===== config.mk =====
export PLATFORM = ihp-sg13g2
export DESIGN_NAME = routine_bus_receiver
export DESIGN_NICKNAME = d
export VERILOG_FILES = /design/src/rtl/routine_bus_pkg.sv /design/src/rtl/seg7_to_hex.sv /design/src/rtl/routine_bus_receiver.sv
export SDC_FILE = /design/constraint.sdc
export NUM_CORES = 1
export LEC_CHECK = 0
export ABC_AREA = 0
export BUFFER_PORTS_ARGS = -buffer_cell sg13g2_buf_4
export CAP_MARGIN = 10
export CORE_MARGIN = 20
export CORE_UTILIZATION = 40
export CTS_CLUSTER_SIZE = 7
export DETAILED_ROUTE_END_ITERATION = 16
export GPL_TIMING_DRIVEN = 0
export HOLD_SLACK_MARGIN = 0.12
export SYNTH_ARGS = -nofsm -noshare
export SYNTH_HDL_FRONTEND = slang
export SYNTH_SLANG_ARGS = --single-unit

===== constraint.sdc =====
create_clock -name Clock -period 1.3 [get_ports Clock]
set_input_delay 0.065 -clock Clock [delete_from_list [all_inputs] [get_ports Clock]]
set_output_delay 0.065 -clock Clock [all_outputs]
set_load 0.02 [all_outputs]

===== src/rtl/routine_bus_pkg.sv =====
// Frame layout, seven-segment glyph table and FSM states shared by the routine bus receiver.
// Pure definitions: no logic, no latency, no flow control.
package routine_bus_pkg;

  localparam int FRAME_W = 46;
  localparam int RED_LSB = 36;
  localparam int RED_W   = 10;
  localparam int GRN_LSB = 28;
  localparam int GRN_W   = 8;
  localparam int HEX_W   = 7;   // digit d occupies [d*HEX_W +: HEX_W]

  // Active-low {g,f,e,d,c,b,a}; entry i is the glyph for hex digit i.
  localparam logic [6:0] SEG_BLANK = 7'h7F;
  localparam logic [15:0][6:0] SEG_PAT = {
    7'h0E, 7'h06, 7'h21, 7'h46, 7'h03, 7'h08, 7'h10, 7'h00,
    7'h78, 7'h02, 7'h12, 7'h19, 7'h30, 7'h24, 7'h79, 7'h40
  };

  typedef enum logic [1:0] {
    IDLE,
    DECODE,
    COMMIT
  } state_t;

endpackage


===== src/rtl/seg7_to_hex.sv =====
// Maps one active-low segment field back to a hex nibble; blank decodes as 0.
// Combinational, zero latency, no flow control.
module seg7_to_hex
  import routine_bus_pkg::*;
(
  input  logic [6:0] seg,
  output logic [3:0] nibble,
  output logic       legal,
  output logic       blank
);

  always_comb begin
    nibble = '0;
    legal  = 1'b0;
    blank  = (seg == SEG_BLANK);
    for (int i = 0; i < 16; i++) begin
      if (seg == SEG_PAT[i]) begin
        nibble = 4'(i);
        legal  = 1'b1;
      end
    end
  end

endmodule


===== src/rtl/routine_bus_receiver.sv =====
// Receives 46-bit routine frames, validates the four segment fields and drives PWM-gated LED/hex pins.
// Frame accepted at edge N updates outputs at edge N+2; BusReady drops for two cycles per frame.
module routine_bus_receiver
  import routine_bus_pkg::*;
#(
  parameter int DIM_BITS = 4
) (
  input  logic                Clock,
  input  logic                Reset,
  input  logic [FRAME_W-1:0]  BusIn,
  input  logic                BusValid,
  output logic                BusReady,
  input  logic [DIM_BITS-1:0] Brightness,
  output logic [RED_W-1:0]    LedRed,
  output logic [GRN_W-1:0]    LedGrn,
  output logic [HEX_W-1:0]    Hex3,
  output logic [HEX_W-1:0]    Hex2,
  output logic [HEX_W-1:0]    Hex1,
  output logic [HEX_W-1:0]    Hex0,
  output logic [15:0]         Digits,
  output logic [3:0]          Blank,
  output logic                FrameError,
  output logic [7:0]          FrameCount
);

  state_t state, state_nxt;
  logic   load, decode, commit, commit_ok, lit;

  logic [FRAME_W-1:0]  shadow;
  logic [3:0][3:0]     nib, dec_nib;
  logic [3:0]          legal, blank, dec_ok, dec_blank;
  logic [RED_W-1:0]    red_q, red_nxt;
  logic [GRN_W-1:0]    grn_q, grn_nxt;
  logic [3:0][6:0]     hex_q, hex_nxt, hex_pin;
  logic [DIM_BITS-1:0] pwm_cnt;

  for (genvar d = 0; d < 4; d++) begin : g_dec
    seg7_to_hex u_seg7_to_hex (
      .seg    (shadow[d*HEX_W +: HEX_W]),
      .nibble (nib[d]),
      .legal  (legal[d]),
      .blank  (blank[d])
    );
  end

  always_comb begin
    state_nxt = state;
    load      = 1'b0;
    decode    = 1'b0;
    commit    = 1'b0;
    case (state)
      IDLE: begin
        if (BusValid && BusReady) begin
          load      = 1'b1;
          state_nxt = DECODE;
        end
      end
      DECODE: begin
        decode    = 1'b1;
        state_nxt = COMMIT;
      end
      COMMIT: begin
        commit    = 1'b1;
        state_nxt = IDLE;
      end
      default: state_nxt = IDLE;
    endcase
  end

  // Ready is registered so it stays low while reset is held.
  always_ff @(posedge Clock or negedge Reset) begin
    if (!Reset) begin
      state    <= IDLE;
      BusReady <= 1'b0;
    end else begin
      state    <= state_nxt;
      BusReady <= (state_nxt == IDLE);
    end
  end

  always_ff @(posedge Clock or negedge Reset) begin
    if (!Reset) begin
      shadow    <= '0;
      dec_nib   <= '0;
      dec_ok    <= '0;
      dec_blank <= '0;
    end else begin
      if (load) shadow <= BusIn;
      if (decode) begin
        dec_nib   <= nib;
        dec_ok    <= legal | blank;
        dec_blank <= blank;
      end
    end
  end

  assign commit_ok = commit && (&dec_ok);

  // Next display contents feed the pin registers so pins move on the commit edge.
  always_comb begin
    red_nxt = red_q;
    grn_nxt = grn_q;
    hex_nxt = hex_q;
    if (commit_ok) begin
      red_nxt = shadow[RED_LSB +: RED_W];
      grn_nxt = shadow[GRN_LSB +: GRN_W];
      for (int d = 0; d < 4; d++) hex_nxt[d] = shadow[d*HEX_W +: HEX_W];
    end
  end

  always_ff @(posedge Clock or negedge Reset) begin
    if (!Reset) begin
      red_q      <= '0;
      grn_q      <= '0;
      hex_q      <= {4{SEG_BLANK}};
      Digits     <= '0;
      Blank      <= 4'b1111;
      FrameError <= 1'b0;
      FrameCount <= '0;
    end else begin
      red_q <= red_nxt;
      grn_q <= grn_nxt;
      hex_q <= hex_nxt;
      if (commit_ok) begin
        Digits     <= {dec_nib[3], dec_nib[2], dec_nib[1], dec_nib[0]};
        Blank      <= dec_blank;
        FrameError <= 1'b0;
        FrameCount <= FrameCount + 8'd1;
      end else if (commit) begin
        FrameError <= 1'b1;
      end
    end
  end

  assign lit = (&Brightness) || (pwm_cnt < Brightness);

  always_ff @(posedge Clock or negedge Reset) begin
    if (!Reset) begin
      pwm_cnt <= '0;
      LedRed  <= '0;
      LedGrn  <= '0;
      hex_pin <= {4{SEG_BLANK}};
    end else begin
      pwm_cnt <= pwm_cnt + 1'b1;
      LedRed  <= lit ? red_nxt : '0;
      LedGrn  <= lit ? grn_nxt : '0;
      hex_pin <= lit ? hex_nxt : {4{SEG_BLANK}};
    end
  end

  assign Hex3 = hex_pin[3];
  assign Hex2 = hex_pin[2];
  assign Hex1 = hex_pin[1];
  assign Hex0 = hex_pin[0];

endmodule


# Word level (Yosys, flattened, before mapping)
# Cells that the tools add are included.
[word_totals]
reg_bits = 198
mem_bits_rw = 0
romBits = 0
latch_bits = 0
mem_count = 0
out_inout_bits = 76
elab_cells = 246
in_bits = 53
[classes]
eq_ne = 66
div = 0
reduce_logical = 12
bitwise = 1
mul = 0
n_mux = 138
order_cmp = 1
add_sub_neg = 2
shift = 0
[op_table]
columns = ["cell", "n"]
rows = [
  ["7-bit == test, second input constant", 20],
  ["4-bit 2-to-1 mux", 32],
  ["7-bit by 5-bit == test with 1-bit output, second input constant", 12],
  ["7-bit by 6-bit == test with 1-bit output, second input constant", 12],
  ["1-bit 2-to-1 mux", 74],
  ["7-bit by 2-bit == test with 1-bit output, second input constant", 8],
  ["7-bit by 4-bit == test with 1-bit output, second input constant", 8],
  ["28-bit 2-to-1 mux", 2],
  ["3-bit 2-to-1 mux", 16],
  ["7-bit by 3-bit == test with 1-bit output, second input constant", 4],
  ["7-bit zero test", 4],
  ["10-bit 2-to-1 mux", 2],
  ["2-bit 2-to-1 mux", 9],
  ["8-bit 2-to-1 mux", 2],
  ["8-bit by 1-bit adder with 8-bit output, second input constant", 1],
  ["4-bit AND reduction", 2],
  ["4-bit by 1-bit adder with 4-bit output, second input constant", 1],
  ["2-bit zero test", 2],
  ["4-bit < comparator", 1],
  ["4-bit OR", 1],
  ["2-bit one-hot mux with 2 select lines", 1],
  ["2-bit by 1-bit == test with 1-bit output, second input constant", 1],
  ["2-bit == test, second input constant", 1],
  ["1-bit logical AND", 2],
  ["other kinds (2)", 2],
]

# Longest topological paths before layout
# Gate-level depths: netlist of run 1.
[depth]
word_depth = 18
mapped_depth = 8
depth_no_buf = 5

# Modules after synthesis
# A second synthesis of run 1 with hierarchy kept.
[unflattened]
cells_unflattened = 838
area_unflattened_um2 = 16844.4
[modules_own_cells]
columns = ["module", "cells_per_inst", "seq_area_each_um2", "area_per_inst_um2", "n_inst"]
rows = [
  ["routine_bus_receiver", 558, 9699.8, 13789.4, 1],
  ["seg7_to_hex", 70, 0.0, 763.7, 4],
]

# Worst setup path after synthesis of run 1
# OpenSTA, ideal clock, no wires.
[synth_path]
path_kind = "flip-flop to flip-flop"
startpoint = "register BusReady"
endpoint = "register shadow[43]"
t_required_ns = 1.178
period_less_slack_ns = 1.025
arrival_time_ns = 0.903
n_path_buf = 2
path_slack_ns = 0.275
path_stages_with_launch = 6
setup_ns = 0.122
cell_sequence = "dfrbpq_1 > nand2_1 > nor3_1 > buf_2 > buf_1 > mux2_1"
[synth_between]
elab_chain_len = 3
[synth_lines]
columns = ["element", "line_no", "rtl"]
rows = [
  ["start, declared", "routine_bus_receiver.sv:12", "output logic BusReady,"],
  ["start signal, assigned", "routine_bus_receiver.sv:77", "BusReady <= (state_nxt == IDLE);"],
  ["1-bit logical AND", "routine_bus_receiver.sv:53", "if (BusValid && BusReady) begin"],
  ["1-bit 2-to-1 mux", "routine_bus_receiver.sv:53", ""],
  ["1-bit 2-to-1 mux", "routine_bus_receiver.sv:51", "case (state)"],
  ["end signal, assigned", "routine_bus_receiver.sv:88", "if (load) shadow <= BusIn;"],
  ["end, declared", "routine_bus_receiver.sv:29", "logic [FRAME_W-1:0] shadow;"],
]
# Every way passes these cells.
# A chain may end at the register's enable or synchronous reset.

# Worst setup path after layout of run 1
[layout_path]
startpoint = "register dec_ok[3]"
endpoint = "register Digits[14]"
[layout_between]
elab_chain_len = 2
[layout_lines]
columns = ["element", "line_no", "rtl"]
rows = [
  ["start, declared", "routine_bus_receiver.sv:31", "logic [3:0] legal, blank, dec_ok, dec_blank;"],
  ["start signal, assigned", "routine_bus_receiver.sv:91", "dec_ok <= legal | blank;"],
  ["4-bit AND reduction", "routine_bus_receiver.sv:97", "assign commit_ok = commit && (&dec_ok);"],
  ["1-bit logical AND", "routine_bus_receiver.sv:97", ""],
  ["end signal, assigned", "routine_bus_receiver.sv:125", "Digits <= {dec_nib[3], dec_nib[2], dec_nib[1], dec_nib[0]};"],
  ["end, declared", "routine_bus_receiver.sv:20", "output logic [15:0] Digits,"],
]
# Every way passes these cells.

==> results of run 1 <==
[how the worst min path moves through the flow]
| stage | start | endpoint | slack [ns] | cells past startpoint |
|---|---|---|---|---|
| final | Brightness[3] | LedRed[0] | 0.15 | 6 |
| after global routing | BusValid | shadow[21] | 0.15 | 5 |
| after CTS | Brightness[3] | Hex2[4] | 0.13 | 6 |
| after detailed placement | BusIn[8] | shadow[8] | 0.23 | 3 |
| after global placement | BusIn[13] | shadow[13] | 0.23 | 3 |
| after floorplan | Reset | Blank[0] | 0.16 | 0 |
[per-stage QoR]
stage                     hold WS (ns)  util, %  cell area [um^2]
after global routing             0.148     56.4             22300
after CTS                        0.128     54.2             21400
after floorplan                  0.161        -             16200
after global placement           0.229     45.7             18100
final                            0.149     56.4             22300
after detailed placement         0.228     47.6             18800
[power by group through the flow]
stage	logic [mW]	registers [mW]	clock network, mW
6_report	6.99	12.1	5.53
3_3_place_gp	5.96	12.1	0
4_1_cts	6.67	12.1	5.58
2_1_floorplan	3.68	12.2	0
5_1_grt	7.68	12.2	5.84
3_5_place_dp	6.40	12.1	0
[registers in the layout (all words and copies together) (netlist names)]
signal / count
FrameError: 1
Digits: 16
LedGrn: 8
dec_nib: 16
BusReady: 1
shadow: 46
pwm_cnt: 4
dec_blank: 4
Hex0: 7
red_q: 10
Hex2: 7
LedRed: 10
Hex3: 7
state: 2
Hex1: 7
FrameCount: 8
grn_q: 8
Blank: 4
dec_ok: 4
hex_q: 28
[metal layers]
| metal | wire length [um] | part of all wire [%] | GRT usage [%] | vias to the layer above |
|---|---|---|---|---|
| Metal1 | - | - | - | 3823 |
| Metal2 | 19100 | 54 | 20.6 | 3325 |
| Metal3 | 15100 | 42 | 12.2 | 137 |
| Metal4 | 1290 | 3.6 | 0.143 | 0 |
| Metal5 | 0 | 0 | 0 | - |
[final cells by class]
type	instances	area share, %
buffer	65	3.22
clock inverter	6	0.146
timing repair buffer	288	17.6
clock buffer	49	6.75
inverter	107	2.62
multi-input combinational	539	26.1
sequential	198	43.5
[cell usage after synthesis, drive strengths merged (15+ instances only)]
master  instances  share of area (%)
dfrbpq        198                 60
inv           107                3.6
nand2          79                3.5
buf            67                3.6
nor3           65                3.6
nor2           55                2.5
o21ai          54                3.0
mux2           48                5.4
nor2b          42                2.3
a21oi          38                2.1
and2           28                1.6
a22oi          22                1.5
nand3          18                1.0
or2            15               0.84
[timing repair]
item	CTS	global route
hold buffers	48	0
setup buffers	3	10
endpoints found under the hold margin	57	0
pin swaps	1	15
setup endpoints to repair	153	136
resized for setup	67	133
[worst max-delay path: stages, from the launching register on]
cell and delay, ns:
dfrbpq_2 0.19, nand4_1 0.12, buf_4 0.11, or2_1 0.12, buf_8 0.08, buf_16 0.08
buf_4 0.09, buf_2 0.10, buf_8 0.09, mux2_1 0.12
[logic make-up after synthesis]
kind of cell,count (synthesis)
xor gates and xnor gates,15
and+or+nand+nor,352
AOI/OAI and AO/OA,124
muxes,48
DFF,198
buffers and inverters,174
==> flow_summary_export.csv, run 1 <==
group,metric,value,unit
floorplanning,fp.dieH,241,um
sta,fmax,810,MHz
cells_and_area,instances_no_fill,1252,
sta,rsz0062_at_grt,"true",
placement,gp_congestion,0.526,
logic_synthesis,synth_mux_area_share,5.37,%
logic_synthesis,synth_xor_area_share,1.34,%
sta,relSlewSlack,89.0,%
sta,fin_crit,1.23,ns
clock_tree,root_buffer,"buf_8",
cells_and_area,multi_input_area,5830,um^2
routing,dr.pass1.iters,4,
routing,drc,0,
global_route,grt_antenna_before_repair,0,
logic_synthesis,synth.avg_cell_area,17.8,um^2
setup_path,crit_fanout,8,
setup_path,worstSetupStartpoint,"dec_ok[3]",
cells_and_area,fillers,2064,
pwr,power_leakage,1260,nW
job,cap_violations,0,
logic_synthesis,synth_comb_area_leader,"simple AND/OR/NAND/NOR gates",
clock_tree,cts_tree,"built",
logic_synthesis,synth-compound-area-share,7.50,%
floorplanning,io_pins,129,
sta,max_slew.worst_pin.slew,0.275,ns
logic_synthesis,ys_seq_elements,198,
pwr,p_int,18.4,mW
routing,num_vias,7285,
pwr,pwr-share-comb,28.4,%
pwr,power.total,24.6,mW
floorplanning,coreArea,39500,um^2
setup_path,path_class,"reg -> reg",
run_status,failed_checks,"fanout limit",
global_route,grt_pass1_vias,7570,
global_route,grt_pass1_wl,53.6,mm
placement,dp_cells,1138,
logic_synthesis,synthesis.area,16200,um^2
routing,viasPerCell,5.82,
clock_tree,clock_sinks,198,
pwr,netSwitchingPower,6.18,mW
cells_and_area,fin_nets,1301,
floorplanning,initial_core_util,41.0,%
global_route,grt_max_degree,17,
setup_path,r2r_start,"dec_ok[3]",
routing,ant_nets,0,
cells_and_area,drive_gt1_share,28.5,%
floorplanning,row_count,52,
logic_synthesis,syn_inst,911,
setup_path,required,1.56,ns
global_route,grt.overflow.total,0,
floorplanning,die_w,241,um
clock_tree,clk_latency,0.38,ns
logic_synthesis,yosys.area_share.simple,18.8,%
global_route,grt.total_usage,8.00,%
setup_path,rr_endpoint,"Digits[14]",
pwr,p_seq_share,49.1,%
sta,drv_fanout,1,
setup_path,r2r_slack,0.07,ns
setup_path,rr_worst_depth,9,
setup_path,crit_path_start_kind,"register",
clock_tree,htree_levels,5,
placement,dp_hpwl,26.9,mm
pwr,swShare,25.1,%
pwr,worst_ir_drop_vdd,0.0215,V
cells_and_area,area_growth,37.4,%
setup_path,crit_arrival,1.50,ns
floorplanning,die_area,58300,um^2
cells_and_area,antenna_cells,0,
sta,hold_viol,0,
cells_and_area,most-common-layout-cells,"195 x dfrbpq_1, 144 x buf_4, 112 x inv_1",
sta,fin_tns_setup,0,ns
sta,setup_violations,0,
logic_synthesis,ys_warn_count,1,
cells_and_area,seq_area,9710,um^2
placement,port_buffers,128,
clock_tree,clk_pin_slew,0.03,ns
logic_synthesis,synth_seq_area_share,59.8,%
setup_path,critPathCapture,"Digits[14]",
logic_synthesis,ys.flop_type,"dfrbpq_1",
sta,fin_worst_skew,0.0174,ns
run_status,outcome,"complete, but fails checks",
routing,drt_iter0_drc,409,
floorplanning,taps,0,
logic_synthesis,synth.distinct_cells,29,
logic_synthesis,syn_nets,964,
routing,drt-wirelength-per-cell,28.4,um
sta,slew_viol_final,0,
sta,fin_crit_sh,95.0,%
pwr,p_per_area,1100,nW/um^2
setup_path,cp-end-kind,"register",
sta,fin_ws,0.0652,ns
worst_hold_path,hold_path_class,"in -> reg",
routing,drt-total-wl,35.5,mm
cells_and_area,final_common_cell,"dfrbpq_1",
placement,dp_slack,-0.557,ns
clock_tree,cts_made_buffers,49,
pwr,clockPowerShare,22.5,%
clock_tree,clk_path_buf_depth,3,
No activity file was read; power rests on OpenSTA's default activity.
==> inputs of run 2 (changes only) <==
--- a/config.mk
+++ b/config.mk
@@ -5,7 +5,7 @@
 export SDC_FILE = /design/constraint.sdc
 export NUM_CORES = 1
 export LEC_CHECK = 0
-export ABC_AREA = 0
+export ABC_AREA = 1
 export BUFFER_PORTS_ARGS = -buffer_cell sg13g2_buf_4
 export CAP_MARGIN = 10
 export CORE_MARGIN = 20
@@ -14,6 +14,7 @@
 export DETAILED_ROUTE_END_ITERATION = 16
 export GPL_TIMING_DRIVEN = 0
 export HOLD_SLACK_MARGIN = 0.12
+export PLACE_DENSITY = 0.64
 export SYNTH_ARGS = -nofsm -noshare
 export SYNTH_HDL_FRONTEND = slang
 export SYNTH_SLANG_ARGS = --single-unit
==> run 2 against run 1 <==
Net effect: the run still ends with fanout limit unresolved; sequential cell count is the same; design area shrank 6.2%; critical path depth is 1 lower; worst setup slack lost 0.0043 ns; combinational power shrank 26%; clock power about the same; register-to-register slack hardly changed; sequential power about the same; sequential share of layout area rose by 2.9 points; first-iteration DRC count fell by 43%; maximum frequency fell by 0.35%; die area is 0.86% lower.
==> flow_summary_export.csv, run 2 <==
group,metric,value,unit
global_route,grt.overflow.total,0,
pwr,power_leakage,1310,nW
routing,drc,0,
pwr,worst_ir_drop_vdd,0.0218,V
clock_tree,cts_made_buffers,49,
cells_and_area,fin_nets,1248,
cells_and_area,final_common_cell,"dfrbpq_1",
setup_path,required,1.55,ns
sta,fin_worst_skew,0.00812,ns
global_route,grt_antenna_before_repair,0,
floorplanning,initial_core_util,40.8,%
routing,viasPerCell,5.55,
setup_path,path_class,"reg -> reg",
routing,drt_iter0_drc,232,
sta,timing.hold.ws,0.164,ns
clock_tree,clock_sinks,198,
sta,fin_crit_sh,95.3,%
pwr,swShare,23.7,%
logic_synthesis,synthesis.area,16100,um^2
logic_synthesis,synth.distinct_cells,28,
routing,ant_nets,0,
global_route,grt_pass1_wl,49.0,mm
setup_path,cp_slowest_stage_delay,0.20,ns
run_status,outcome,"complete, but fails checks",
routing,dr.pass1.iters,4,
logic_synthesis,ys_warn_count,1,
floorplanning,row_count,52,
clock_tree,cts_tree,"built",
routing,num_vias,6660,
sta,fin_tns_setup,0,ns
routing,drt-wirelength-per-cell,27.0,um
cells_and_area,antenna_cells,0,
setup_path,crit_fanout,8,
cells_and_area,drive_gt1_share,21.5,%
setup_path,critPathSlowestCell,"dfrbpq_1",
routing,drt-total-wl,32.3,mm
clock_tree,clk_latency,0.37,ns
clock_tree,htree_levels,5,
logic_synthesis,syn_inst,900,
logic_synthesis,synth.top_cell.area_share,60.4,%
sta,fin_ws,0.0609,ns
job,cap_violations,0,
setup_path,crit_path_start_kind,"register",
floorplanning,die_area,57800,um^2
sta,drv_fanout,1,
clock_tree,clk_pin_slew,0.03,ns
logic_synthesis,ys.flop_type,"dfrbpq_1",
logic_synthesis,synth_area_leader_cell,"dfrbpq_1",
cells_and_area,most-common-layout-cells,"196 x dfrbpq_1, 176 x nand2_1, 146 x buf_4",
cells_and_area,reg_top3,"shadow x46, hex_q x28",
logic_synthesis,synth_mux_area_share,5.08,%
pwr,clockPowerShare,24.3,%
logic_synthesis,synth_seq_area_share,60.4,%
run_status,failed_checks,"fanout limit",
setup_path,cp_cell_sequence,"inv_4, nand2_2, nand2b_2, buf_8, buf_4, buf_1, mux2_1, nor2b_1",
sta,fin_crit,1.24,ns
cells_and_area,area_growth,30.3,%
sta,hold_viol,0,
sta,fmax,807,MHz
clock_tree,clk_path_buf_depth,3,
pwr,pwr-share-comb,22.8,%
clock_tree,root_buffer,"buf_8",
floorplanning,die_w,240,um
floorplanning,taps,0,
logic_synthesis,synth.avg_cell_area,17.8,um^2
logic_synthesis,synth-compound-area-share,5.43,%
setup_path,crit_arrival,1.49,ns
sta,relSlewSlack,89.1,%
floorplanning,fp.dieH,240,um
placement,dp_hpwl,25.1,mm
placement,port_buffers,128,
cells_and_area,largest_reg_flops,46,
logic_synthesis,syn_nets,953,
pwr,p_int,17.3,mW
cells_and_area,fillers,2150,
sta,max_slew.worst_pin.slew,0.274,ns
pwr,p_per_area,1080,nW/um^2
placement,gp_congestion,0.523,
global_route,grt_pass1_vias,7058,
global_route,grt_max_degree,17,
pwr,netSwitchingPower,5.38,mW
placement,dp_slack,-0.662,ns
logic_synthesis,ys_seq_elements,198,
sta,setup_violations,0,
pwr,p_seq_share,52.9,%
floorplanning,io_pins,129,
logic_synthesis,synth_common_cells,"198 x dfrbpq_1, 177 x nand2_1, 110 x nor2_1",
logic_synthesis,synth_xor_area_share,0.723,%
cells_and_area,top_register,"shadow",
floorplanning,coreArea,39300,um^2
sta,slew_viol_final,0,
logic_synthesis,yosys.area_share.simple,20.8,%
global_route,grt.total_usage,7.40,%
logic_synthesis,synthMostInstantiatedCell,"dfrbpq_1",
logic_synthesis,synth_comb_area_leader,"simple AND/OR/NAND/NOR gates",
worst_hold_path,hold_path_class,"in -> reg",
logic_synthesis,synth_area_leaders,"dfrbpq_1 60%, nand2_1 8.0%, mux2_1 5.1%",
setup_path,cp-end-kind,"register",
[run 2: cell types whose count changed after synthesis, moves of 19 or more]
cell	change
nor3_1	-43
nor2_1	+56
a21oi_1	-27
buf_1	-21
buf_2	-29
and2_1	-26
nand2_1	+98
nor2b_1	+19
o21ai_1	+24
[run 2: power by group through the flow]
| stage | Sequential, mW | Clock (mW) | Combinational [mW] |
|---|---|---|---|
| finish | 12.0 | 5.50 | 5.17 |
| global route | 12.2 | 5.83 | 5.73 |
| CTS | 12.0 | 5.58 | 5.19 |
| detailed placement | 12.1 | 0 | 5.02 |
| global placement | 12.1 | 0 | 4.86 |
| floorplan | 12.1 | 0 | 2.77 |
[run 2: final timing paths]
| path | endpoint | depth (start not counted) | slack, ns | from |
|---|---|---|---|---|
| setup / recovery | LedRed[1] | 8 | 0.06 | state[0] |
| setup reg to reg | LedRed[1] | 8 | 0.06 | state[0] |
| min in group asynchronous | shadow[42] | 3 | 0.41 | Reset |
| hold / removal | shadow[14] | 7 | 0.16 | BusValid |
| hold reg to reg | pwm_cnt[0] | 1 | 0.27 | pwm_cnt[0] |
| max in group asynchronous | hex_q[21] | 6 | 0.09 | Reset |
[run 2: per-layer routing]
| layer | wire, um | global-route usage (%) | vias to the layer above |
|---|---|---|---|
| Metal2 | 17000 | 17.7 | 2982 |
| Metal4 | 454 | 0.0301 | 0 |
| Metal3 | 14900 | 12.4 | 77 |
| Metal1 | - | - | 3601 |
| Metal5 | 0 | 0 | - |
[run 2: kinds of logic (layout without fill, tap and decap cells)]
logic type,after synthesis,after routing
compound gates,95,95
mux,45,45
flops,198,198
buf+inv,135,434
simple gates,419,419
xor+xnor,8,8
[run 2: area by class of cell]
type	instances	area, um^2	share of cell area, %
sequential	198	9700	46.4
multi-input combinational	567	5160	24.7
timing repair buffer	245	3350	16.0
clock buffer	49	1500	7.19
buffer	34	610	2.91
inverter	100	564	2.70
clock inverter	6	32.7	0.156
[run 2: worst max-delay path, delay by kind of cell (launching register included)]
family | cells | cell delay [ns]
muxes | 1 | 0.20
DFF | 1 | 0.20
buffers and inverters | 4 | 0.42
and+or+nand+nor | 3 | 0.30
[run 2: per-stage QoR]
step           cell area [um^2]  instances  utilization (%)  power [mW]
2_1_floorplan             16100        900                -        14.9
3_3_place_gp              17900       1028             45.5        16.9
3_5_place_dp              18400       1092             46.7        17.1
4_1_cts                   20800       1197             53.0        22.8
5_1_grt                   20900       1199             53.2        23.7
6_report                  20900       1199             53.2        22.7
[run 2: timing repair]
item,in CTS,in global routing
gates resized for setup,31,21
hold buffers,49,0
setup endpoints to repair,127,88
endpoints found under the hold margin,50,0
setup buffers,1,3
gates cloned,0,0
pin swaps,2,3
==> inputs of run 3 (changes only) <==
--- a/config.mk
+++ b/config.mk
@@ -14,7 +14,7 @@
 export DETAILED_ROUTE_END_ITERATION = 16
 export GPL_TIMING_DRIVEN = 0
 export HOLD_SLACK_MARGIN = 0.12
-export PLACE_DENSITY = 0.64
+export PLACE_DENSITY_LB_ADDON = 0.1
 export SYNTH_ARGS = -nofsm -noshare
 export SYNTH_HDL_FRONTEND = slang
 export SYNTH_SLANG_ARGS = --single-unit
==> run 3 against run 2 <==
Net effect: the flow still finishes with violations (fanout limit); worst setup slack improved by 0.011 ns; design area increased by 1.5%; wire length increased by 2.1%; final cell count increased by 0.25%; clock power about the same; maximum frequency increased by 0.90%; count of clock-buffer cells in the layout unchanged; first-iteration DRC count increased by 43%; sequential power about the same; clock skew increased by 0.0025 ns; via count increased by 0.27%; critical path type unchanged.
==> flow_summary_export.csv, run 3 (synthesis gave the netlist of run 2 again) <==
group,metric,value,unit
floorplanning,taps,0,
setup_path,worst_path_most_repeated_cell,"buf_16",
cells_and_area,most-common-layout-cells,"196 x dfrbpq_1, 175 x nand2_1, 138 x buf_4",
setup_path,critical_path_buf_inv_count,7,
setup_path,path_delay_family,"buffers and inverters",
setup_path,required,1.55,ns
clock_tree,clock_sinks,198,
sta,hold_viol,0,
worst_hold_path,holdPathEnd,"shadow[14]",
floorplanning,die_w,240,um
floorplanning,initial_core_util,40.8,%
global_route,grt.overflow.total,0,
clock_tree,clk_latency,0.38,ns
sta,slew_viol_final,0,
clock_tree,clk_path_buf_depth,3,
cells_and_area,antenna_cells,0,
pwr,p_per_area,1070,nW/um^2
sta,fmax,814,MHz
routing,viasPerCell,5.56,
sta,fin_ws,0.0720,ns
cells_and_area,fin_nets,1251,
sta,fin_crit,1.23,ns
setup_path,r2r_slack,0.07,ns
setup_path,crit_fanout,8,
routing,drt_iter0_drc,331,
sta,relSlewSlack,89.7,%
floorplanning,io_pins,129,
setup_path,rr_endpoint,"Digits[13]",
job,cap_violations,0,
worst_hold_path,hold_path_class,"in -> reg",
floorplanning,coreArea,39300,um^2
cells_and_area,fin_area,21200,um^2
sta,drv_fanout,1,
routing,ant_nets,0,
sta,max_slew.worst_pin.slew,0.259,ns
cells_and_area,final_common_cell,"dfrbpq_1",
placement,dp_slack,-0.802,ns
setup_path,crit_path_start_kind,"register",
pwr,power.total,22.7,mW
setup_path,worstSetupStartpoint,"state[1]",
sta,fin_tns_setup,0,ns
clock_tree,cts_tree,"built",
setup_path,critPathSlowestCell,"dfrbpq_1",
cells_and_area,drive_gt1_share,21.6,%
placement,gp_congestion,0.512,
sta,rsz0062_at_grt,"true",
pwr,worst_ir_drop_vdd,0.0336,V
cells_and_area,largest_reg_flops,46,
setup_path,cp_slowest_stage_delay,0.21,ns
floorplanning,fp.dieH,240,um
setup_path,crit_arrival,1.48,ns
sta,fin_crit_sh,94.5,%
setup_path,cp-end-kind,"register",
routing,num_vias,6678,
global_route,grt_pass1_wl,49.8,mm
clock_tree,root_buffer,"buf_8",
setup_path,cp_cell_sequence,"nand2_2, nand2b_2, buf_8, buf_16, buf_16, buf_16, buf_16, buf_16, buf_16, mux2_1",
cells_and_area,reg_top3,"shadow x46, hex_q x28",
routing,drt-wirelength-per-cell,27.5,um
clock_tree,htree_levels,5,
routing,drt-total-wl,33.0,mm
placement,post_dp_cell_area,18400,um^2
global_route,grt.total_usage,7.55,%
routing,dr.pass1.iters,4,
global_route,grt_antenna_before_repair,0,
cells_and_area,instances_no_fill,1202,
setup_path,path_class,"reg -> reg",
pwr,power_leakage,1300,nW
worst_hold_path,hold_path_depth,7,
placement,port_buffers,128,
placement,dp_hpwl,25.4,mm
run_status,outcome,"complete, but fails checks",
setup_path,r2r_start,"state[1]",
clock_tree,clk_pin_slew,0.03,ns
sta,setup_violations,0,
cells_and_area,area_growth,32.2,%
global_route,grt_max_degree,17,
floorplanning,row_count,52,
clock_tree,cts_made_buffers,49,
global_route,grt_pass1_vias,7159,
placement,dp_cells,1091,
floorplanning,die_area,57800,um^2
run_status,failed_checks,"fanout limit",
setup_path,rr_worst_depth,10,
worst_hold_path,hold_start,"BusValid",
cells_and_area,top_register,"shadow",
sta,fin_worst_skew,0.0106,ns
routing,drc,0,
==> run 3: cell types whose count changed in the layout (fill, tap and decap cells not counted), moves of 2 or more <==
cell / delta
buf_16: +7
buf_2: -2
buf_8: +5
buf_4: -8
==> run 3: how the worst max path moves through the flow <==
stage                       to  slack, ns  depth (start not counted)
CTS                  LedRed[0]     0.0003                          9
global placement      red_q[1]      -0.39                          1
global route        Digits[14]      0.002                         11
floorplan           Digits[12]       0.36                          8
finish              Digits[13]       0.07                         10
detailed placement   Digits[8]      -0.80                         11
==> run 3: area by class of cell <==
type | count | area, um^2
fill | 2139 | 18100
sequential | 198 | 9700
multi-input combinational | 567 | 5160
timing repair buffer | 247 | 3550
clock buffer | 49 | 1500
buffer | 35 | 715
inverter | 100 | 568
clock inverter | 6 | 32.7
==> run 3: power breakdown <==
part | internal, mW | switching (mW)
registers | 11.2 | 0.774
logic | 2.44 | 2.77
clock network | 3.67 | 1.84
total | 17.3 | 5.39
==> run 3: tightest hold or removal path: stages <==
cell and delay [ns]:
buf_4 0.06, nand2_2 0.04, nor3_1 0.04, buf_2 0.09, buf_1 0.11, nand2_1 0.05, o21ai_1 0.04
==> run 3: routing by layer <==
layer	vias up	wire (um)	share of wire [%]	GRT usage (%)
Metal2	2990	17400	53	18.2
Metal1	3598	-	-	-
Metal3	88	15200	46	12.6
Metal5	-	0	0	0
Metal4	2	408	1.2	0
==> run 3: metrics by stage <==
stage               hold slack, ns  util, %
floorplan                    0.162        -
global route                 0.171     54.0
detailed placement           0.232     46.7
global placement             0.230     45.5
CTS                          0.170     53.1
finish                       0.150     54.0
==> run 3: repair_timing <==
| action | CTS | global route |
|---|---|---|
| hold buffers | 49 | 0 |
| gates resized for setup | 38 | 35 |
| setup buffers | 0 | 7 |
| endpoints found under the setup margin | 134 | 99 |
| pin swaps | 3 | 4 |
| gates cloned | 0 | 0 |
| endpoints found under the hold margin | 48 | 0 |
